<file path="config.mk">
export PLATFORM = asap7
export DESIGN_NAME = v_issue_encoder
export DESIGN_NICKNAME = d
export VERILOG_FILES = /design/src/rtl/v_issue_encoder.sv
export SDC_FILE = /design/constraint.sdc
export NUM_CORES = 1
export LEC_CHECK = 0
export ABC_AREA = 1
export BUFFER_PORTS_ARGS = -buffer_cell BUFx2_ASAP7_75t_R
export CORE_MARGIN = 3
export CORE_UTILIZATION = 46
export CORNER = TC
export DETAILED_ROUTE_END_ITERATION = 7
export GPL_TIMING_DRIVEN = 0
export PLACE_DENSITY = 0.64
export SETUP_SLACK_MARGIN = 20.0
export SYNTH_ARGS = -nofsm -noshare
export SYNTH_HDL_FRONTEND = slang
export SYNTH_SLANG_ARGS = --single-unit
</file>
<file path="constraint.sdc">
# times in ps, capacitances in fF
create_clock -name clk -period 830 [get_ports clk]
set_input_delay 166 -clock clk [delete_from_list [all_inputs] [get_ports clk]]
set_output_delay 166 -clock clk [all_outputs]
set_load 5 [all_outputs]
</file>
<file path="src/rtl/v_issue_encoder.sv">
// Encodes scalar-side vector requests into RVV 1.0 instruction words and
// queues them in a small FIFO; issue stalls after a vsetvli until cfg_done.
module v_issue_encoder #(
  parameter int DEPTH = 4
) (
  input  logic        clk,
  input  logic        nrst,
  input  logic        req_valid,
  output logic        req_ready,
  input  logic [2:0]  req_class,
  input  logic [3:0]  req_op,
  input  logic [1:0]  req_src_sel,
  input  logic [4:0]  req_vd,
  input  logic [4:0]  req_src1,
  input  logic [4:0]  req_src2,
  input  logic [10:0] req_vtype,
  output logic [31:0] instr,
  output logic        instr_valid,
  input  logic        instr_ready,
  input  logic        cfg_done,
  output logic        err
);

  localparam int AW = $clog2(DEPTH);
  localparam logic [AW:0] FULL_CNT = (AW+1)'(DEPTH);

  typedef enum logic {RUN, CFG_WAIT} state_t;

  state_t        state;
  logic [31:0]   mem [DEPTH];
  logic [AW-1:0] wr_ptr;
  logic [AW-1:0] rd_ptr;
  logic [AW:0]   count;

  logic        full;
  logic        accept;
  logic        push;
  logic        pop;
  logic [31:0] head;
  logic        head_is_cfg;

  logic        enc_legal;
  logic [31:0] enc_word;
  logic        is_opv;
  logic [5:0]  funct6;
  logic [2:0]  funct3;
  logic [2:0]  opi_f3;
  logic        opi_ok;
  logic [4:0]  vs2;
  logic [31:0] alt_word;

  always_comb begin
    opi_ok = (req_src_sel != 2'd3);
    case (req_src_sel)
      2'd1:    opi_f3 = 3'b100;
      2'd2:    opi_f3 = 3'b011;
      default: opi_f3 = 3'b000;
    endcase
  end

  always_comb begin
    enc_legal = 1'b0;
    is_opv    = 1'b1;
    funct6    = 6'd0;
    funct3    = 3'd0;
    vs2       = req_src2;
    alt_word  = 32'd0;
    case (req_class)
      3'd0: begin
        funct3    = opi_f3;
        enc_legal = opi_ok;
        case (req_op)
          4'd1:    funct6 = 6'b000000;
          4'd2:    funct6 = 6'b000010;
          4'd3:    funct6 = 6'b001001;
          4'd4:    funct6 = 6'b001010;
          4'd5:    funct6 = 6'b001011;
          4'd6:    funct6 = 6'b100101;
          4'd7:    funct6 = 6'b101000;
          4'd8:    funct6 = 6'b101001;
          4'd9:    funct6 = 6'b000101;
          4'd10:   funct6 = 6'b000111;
          default: enc_legal = 1'b0;
        endcase
      end
      3'd1: begin
        enc_legal = (req_op == 4'd1) && (req_src_sel <= 2'd1);
        funct6    = 6'b100101;
        funct3    = (req_src_sel == 2'd0) ? 3'b010 : 3'b110;
      end
      3'd2: begin
        enc_legal = (req_src_sel == 2'd0) && ((req_op == 4'd1) || (req_op == 4'd2));
        funct6    = (req_op == 4'd1) ? 6'b000000 : 6'b000111;
        funct3    = 3'b010;
      end
      3'd3: begin
        case (req_op)
          4'd1, 4'd2: begin
            enc_legal = (req_src_sel == 2'd1) || (req_src_sel == 2'd2);
            funct6    = (req_op == 4'd1) ? 6'b001110 : 6'b001111;
            funct3    = opi_f3;
          end
          4'd3, 4'd4: begin
            enc_legal = (req_src_sel == 2'd1);
            funct6    = (req_op == 4'd3) ? 6'b001110 : 6'b001111;
            funct3    = 3'b110;
          end
          4'd5: begin
            enc_legal = opi_ok;
            funct6    = 6'b010111;
            funct3    = opi_f3;
            vs2       = 5'd0;
          end
          default: enc_legal = 1'b0;
        endcase
      end
      3'd4, 3'd5: begin
        // Width code 3 and any op with bit 3 set have no encoding here.
        is_opv    = 1'b0;
        enc_legal = !req_op[3] && (req_op[1:0] != 2'd3);
        case (req_op[1:0])
          2'd1:    funct3 = 3'b101;
          2'd2:    funct3 = 3'b110;
          default: funct3 = 3'b000;
        endcase
        alt_word = {4'b0000, req_op[2], 1'b0, 1'b1,
                    req_op[2] ? req_src2 : 5'd0, req_src1, funct3, req_vd,
                    (req_class == 3'd4) ? 7'b0000111 : 7'b0100111};
      end
      3'd6: begin
        is_opv    = 1'b0;
        enc_legal = (req_op == 4'd0);
        alt_word  = {1'b0, req_vtype, req_src1, 3'b111, req_vd, 7'b1010111};
      end
      default: enc_legal = 1'b0;
    endcase
    enc_word = is_opv ? {funct6, 1'b1, vs2, req_src1, funct3, req_vd, 7'b1010111}
                      : alt_word;
  end

  assign full        = (count == FULL_CNT);
  assign req_ready   = nrst && !full;
  assign accept      = req_valid && req_ready;
  assign push        = accept && enc_legal;
  assign head        = mem[rd_ptr];
  assign instr       = (count != '0) ? head : 32'd0;
  assign instr_valid = (state == RUN) && (count != '0);
  assign pop         = instr_valid && instr_ready;
  assign head_is_cfg = (head[6:0] == 7'b1010111) && (head[14:12] == 3'b111);

  always_ff @(posedge clk) begin
    if (push) begin
      mem[wr_ptr] <= enc_word;
    end
  end

  // Pointer, occupancy, error pulse and issue-stall state.
  always_ff @(posedge clk or negedge nrst) begin
    if (!nrst) begin
      wr_ptr <= '0;
      rd_ptr <= '0;
      count  <= '0;
      err    <= 1'b0;
      state  <= RUN;
    end else begin
      err <= accept && !enc_legal;
      if (push) wr_ptr <= wr_ptr + 1'b1;
      if (pop)  rd_ptr <= rd_ptr + 1'b1;
      case ({push, pop})
        2'b10:   count <= count + 1'b1;
        2'b01:   count <= count - 1'b1;
        default: count <= count;
      endcase
      case (state)
        RUN:      if (pop && head_is_cfg) state <= CFG_WAIT;
        CFG_WAIT: if (cfg_done) state <= RUN;
        default:  state <= RUN;
      endcase
    end
  end

endmodule

</file>
# Word-level counts from Yosys, hierarchy flattened
# Memories as Yosys holds them, arrays and structs flattened.
# Cells that the tools add are included.
# W data, S select, Z words.
word_totals:
  ff_bits: 9
  latchBits: 0
  mem_bits_rw: 128
  mem_bits_ro: 0
  inputBits: 40
  out_inout_bits: 35
  elab_cells: 93
  n_memories: 1
memory_table:
  columns: ["memory", "depth", "word_bits", "rd", "rd_clocked_by_memory_dff", "write_ports", "line_no", "source"]
  rows:
  - ["mem", 4, 32, 1, 0, 1, "30", "logic [31:0] mem [DEPTH];"]
classes:
  addsub: 4
  n_mul: 0
  div: 0
  order_cmp: 1
  eq_ne: 27
  shift: 0
  mux: 27
  bitwise_logic: 1
  n_reduce_logical: 27
ops:
  columns: ["op", "n"]
  rows:
  - ["$mux W32", 2]
  - ["$pmux W31 S2", 1]
  - ["$pmux W6 S9", 1]
  - ["$pmux W3 S2", 4]
  - ["$pmux W6 S4", 1]
  - ["$eq A4 B3 Y1 const B", 4]
  - ["$eq A3 B3 Y1 const B", 5]
  - ["$mux W5", 3]
  - ["$pmux W3 S5", 1]
  - ["$pmux W5 S3", 1]
  - ["$eq A4 B4 Y1 const B", 3]
  - ["$logic_and A1 B1 Y1", 11]
  - ["$reduce_or A10 Y1", 1]
  - ["$eq A4 B2 Y1 const B", 2]
  - ["$eq A7 B7 Y1 const B", 1]
  - ["$mux W1", 7]
  - ["$eq A2 B1 Y1 const B", 3]
  - ["$eq A2 B2 Y1 const B", 3]
  - ["$eq A3 B2 Y1 const B", 2]
  - ["$mux W3", 2]
  - ["$mux W6", 1]
  - ["$pmux W1 S6", 1]
  - ["$reduce_or A2 Y1", 3]
  - ["$reduce_or A3 Y1", 2]
  - ["17 further kinds", 22]

# Depth between registers and ports, before layout
logic_depth:
  depth_word: 7
  depth_mapped: 14
  mapped_depth_nobuf: 11

# Least setup slack after synthesis
# OpenSTA, ideal clock, no wires.
synth_path:
  path_type: "input -> register"
  startpoint: "input req_op[1]"
  endpoint: "memory mem[1][28]"
  setup_ps: 20.9
  arrival_ps: 449.5
  required_ps: 809.1
  slack_ps: 359.6
  stages: 12
  n_path_buf: 2
  path_cell_list: "BUFx6f -> INVx1 -> NAND2x1 -> AOI21x1 -> OAI21x1 -> AOI21x1 -> OAI21x1 -> NOR2x2 -> NAND2x2 -> BUFx6f -> NOR2x1 -> AOI21x1"
synth_via:
  elab_chain_len: 7
  elab_cells_between_ends: 30
  classes_between: "eq/ne: 11; mux: 10; reduce/logical: 9"
synth_rtl:
  columns: ["item", "line_no", "source"]
  rows:
  - ["from (decl)", "11", "input logic [3:0] req_op,"]
  - ["$eq A4 B1 Y1, or another cell as far along", null, null]
  - ["$reduce_or A10 Y1 (no line), or another cell as far along", null, null]
  - ["$mux W1, or another cell as far along", "72", "case (req_op)"]
  - ["$pmux W1 S6", "68", "case (req_class)"]
  - ["$logic_and A1 B1 Y1", "144", "assign push = accept && enc_legal;"]
  - ["$mux W1", "152", "if (push) begin"]
  - ["$mux W1 (implied by the code)", "153", "mem[wr_ptr] <= enc_word;"]
  - ["to (decl)", "30", null]
# Several ways; a longest one is shown, not always the timed one.

# Final worst setup path
layout_path:
  startpoint: "register rd_ptr[1]"
  endpoint: "output instr[16]"
layout_via:
  elab_chain_len: 2
layout_rtl:
  columns: ["item", "line_no", "source"]
  rows:
  - ["from (decl)", "32", "logic [AW-1:0] rd_ptr;"]
  - ["from (signal assigned)", "168", "if (pop) rd_ptr <= rd_ptr + 1'b1;"]
  - ["$mem_v2 Z4 W32", null, null]
  - ["$mux W32", "146", "assign instr = (count != '0) ? head : 32'd0;"]
  - ["to (decl)", "17", "output logic [31:0] instr,"]
# No other way between the ends.

==> impl_metrics.json <==
{
  "dr.pass1.iters": 4,
  "grt_max_degree": 17,
  "dpl.hpwl_um": 1685,
  "drt-total-wl_um": 2198,
  "synthesis.area_um2": 97.15,
  "drv_slew": 0,
  "cts_hold_buf": 0,
  "path_cells": "BUFx2, BUFx2, BUFx2, AO21x1, AO21x1, AOI21x1, BUFx2",
  "clkPwrFrac_pct": 20.8,
  "final_cell_area_um2": 111.3,
  "cts_buffers": 17,
  "ant_nets": 0,
  "slowest_delay_ps": 64,
  "fin_nets": 959,
  "cts.sinks": 117,
  "cp_max_fo": 10,
  "max-slew-margin-rel_pct": 70.98,
  "syn_inst": 823,
  "startpoint": "rd_ptr[1]",
  "setup_viol": 0,
  "diodes": 0,
  "grt_pass1_wl_um": 3414,
  "switching_share_pct": 38.71,
  "initial_core_util_pct": 47.81,
  "port_buffers": 69,
  "cts_resized": 0,
  "syn_to_final_growth_pct": 14.60,
  "cap_violations": 0,
  "seqPwrFrac_pct": 33.6,
  "worstSetupPathType": "flop to output port",
  "cp-endpoint": "instr[16]",
  "via_count": 6828,
  "routed_via_density": 6.591,
  "whs_ps": 51.74,
  "core_area_um2": 203.2,
  "avgSynthCellArea_um2": 0.1180,
  "p_switching_mw": 0.3851,
  "hold_class": "flop to flop",
  "tritoncts": "built",
  "die_h_um": 20.53,
  "final_hold_viol_count": 0,
  "r2r_slack_ps": 454,
  "globalRouteOverflowTotal": 0,
  "rsz0062_at_grt": "no",
  "layout_commonest_cell": "NAND2x1",
  "cp.arrival_ps": 374,
  "yosys_warnings": 1,
  "rows": 52,
  "htreeDepth": 4,
  "placed_cell_area_um2": 105.6,
  "required_ps": 664,
  "grt_pass1_vias": 6603,
  "power.leakage_nw": 95.69,
  "irDropWorstVdd_v": 0.002563,
  "ys_ff_latch": 117,
  "synth.yosys.seq_area_share_pct": 35.93,
  "clk_latency_ps": 85,
  "worstSetupStartpointType": "flop",
  "ys_async_sr_fraction_pct": 7.692,
  "layout-drive-gt1-share_pct": 20.49,
  "final_core_util_pct": 54.79,
  "p_comb_share_pct": 45.6,
  "finalNonFillerCells": 1036,
  "powerDensity_nw_per_um2": 8935,
  "max_clock_freq_mhz": 1852,
  "grtUsageTotal_pct": 6.299,
  "r2r_cells": 11,
  "synth.distinct_cells": 33,
  "detail_route.wl_per_cell_um": 2.122,
  "rr_endpoint": "mem[2][13]",
  "die_x_um": 20.53,
  "gp_congestion": 0.5449,
  "outcome": "finished clean",
  "first_iter_violations": 82,
  "worstMarginPinSlew_ps": 92.88,
  "layout_common_cells": "NAND2x1, AO21x1, DFFHQNx1",
  "cts.clk_slew.worst_paths_ps": 14,
  "fin_skew_ps": 7.325,
  "dp.cells": 1004,
  "cp_slowest_cell": "DFFASRHQNx1",
  "drc": 0,
  "cp_common_cell": "BUFx2",
  "yosys_most_used_dff": "DFFHQNx1",
  "cts_buffer_depth": 2,
  "ioPinCount": 75,
  "reg2reg_from": "count[0]",
  "die_area_um2": 421.6,
  "fin_crit_ps": 539.9,
  "min_period_over_period_pct": 65.05,
  "p_int_mw": 0.6096,
  "root_buffer": "BUFx4",
  "end_kind": "output port",
  "finalSetupTns_ps": 0,
  "cts_setup_buffers": 0
}
==> worst min path at each step <==
| stage | startpoint | to | depth (start not counted) |
|---|---|---|---|
| floorplan | mem[1][10] | mem[1][10] | 1 |
| global placement | mem[1][28] | mem[1][28] | 1 |
| detailed placement | mem[3][10] | mem[3][10] | 1 |
| CTS | mem[3][10] | mem[3][10] | 1 |
| global route | mem[3][24] | mem[3][24] | 1 |
| finish | mem[3][11] | mem[3][11] | 1 |
==> sequential cells by signal, indices dropped and copies added, names as in the netlist <==
signal	cells
state	1
count	3
wr_ptr	2
err	1
mem	108
rd_ptr	2
==> synthesized netlist by cell type, types with 2 or more instances <==
library cell / number / area, um^2
AOI21x1: 80 / 9.331
XOR2x2: 6 / 0.9623
INVx1: 92 / 4.024
OA21x2: 3 / 0.3062
AO21x1: 120 / 10.50
OR3x1: 5 / 0.4374
NAND2x1: 194 / 16.97
AO221x1: 2 / 0.2916
NOR2x2: 3 / 0.4374
NOR3x1: 2 / 0.3208
DFFASRHQNx1: 9 / 3.412
NOR2x1: 77 / 6.736
AO22x1: 6 / 0.7873
BUFx2: 31 / 2.260
NAND3x1: 8 / 1.283
BUFx6f: 8 / 1.166
BUFx3: 12 / 1.050
AND3x1: 16 / 1.400
OAI21x1: 8 / 0.9331
NAND2x2: 2 / 0.2916
AND2x2: 17 / 1.487
INVx2: 4 / 0.2333
DFFHQNx1: 108 / 31.49
==> logic make-up (layout without fill, tap and decap cells) <==
family / after synthesis / count (layout) / share of synthesized area (%)
other cells: 2 / 10 / 0.09005
buf+inv: 148 / 249 / 9.110
simple gates: 328 / 328 / 30.65
xor+xnor: 7 / 7 / 1.156
flops: 117 / 117 / 35.93
compound gates: 221 / 221 / 23.07
==> power groups by stage <==
stage	sequential [mW]	combinational [mW]	clock, mW
finish	0.334	0.454	0.207
global route	0.338	0.478	0.215
CTS	0.335	0.460	0.209
detailed placement	0.340	0.459	0
global placement	0.338	0.455	0
floorplan	0.335	0.365	0
==> final cells by class <==
type                       count  area, um^2
fill                        1100       91.85
multi-input combinational    556       53.30
sequential                   117       34.90
clock buffer                  25       5.161
timing repair buffer          69       5.030
buffer                        52       4.593
inverter                      96       4.257
tap                          104       3.033
clock inverter                 7      0.6124
tie                           10      0.4374
==> routing by layer <==
layer	global-route usage, %	vias to the layer above	routed length (um)	part of all wire (%)
M1	-	2783	-	-
M5	1.996	0	73	3.3
M3	12.25	312	1049	48
M7	0	-	0	0
M4	2.701	75	201	9.1
M6	0	0	0	0
M2	13.70	3658	874	40
==> critical path, delay by kind of cell (launching register included) <==
| family | cells | cell delay (ps) |
|---|---|---|
| DFF | 1 | 64 |
| AOI/OAI and AO/OA | 3 | 68 |
| buffers and inverters | 4 | 150 |
==> per-stage QoR <==
stage	power [mW]	worst slack (ps)
2_1_floorplan	0.7000	359.6
3_3_place_gp	0.7927	304.6
3_5_place_dp	0.7987	297.2
4_1_cts	1.003	290.1
5_1_grt	1.031	276.2
6_report	0.9948	290.1
Power figures use the tool's default switching activity.
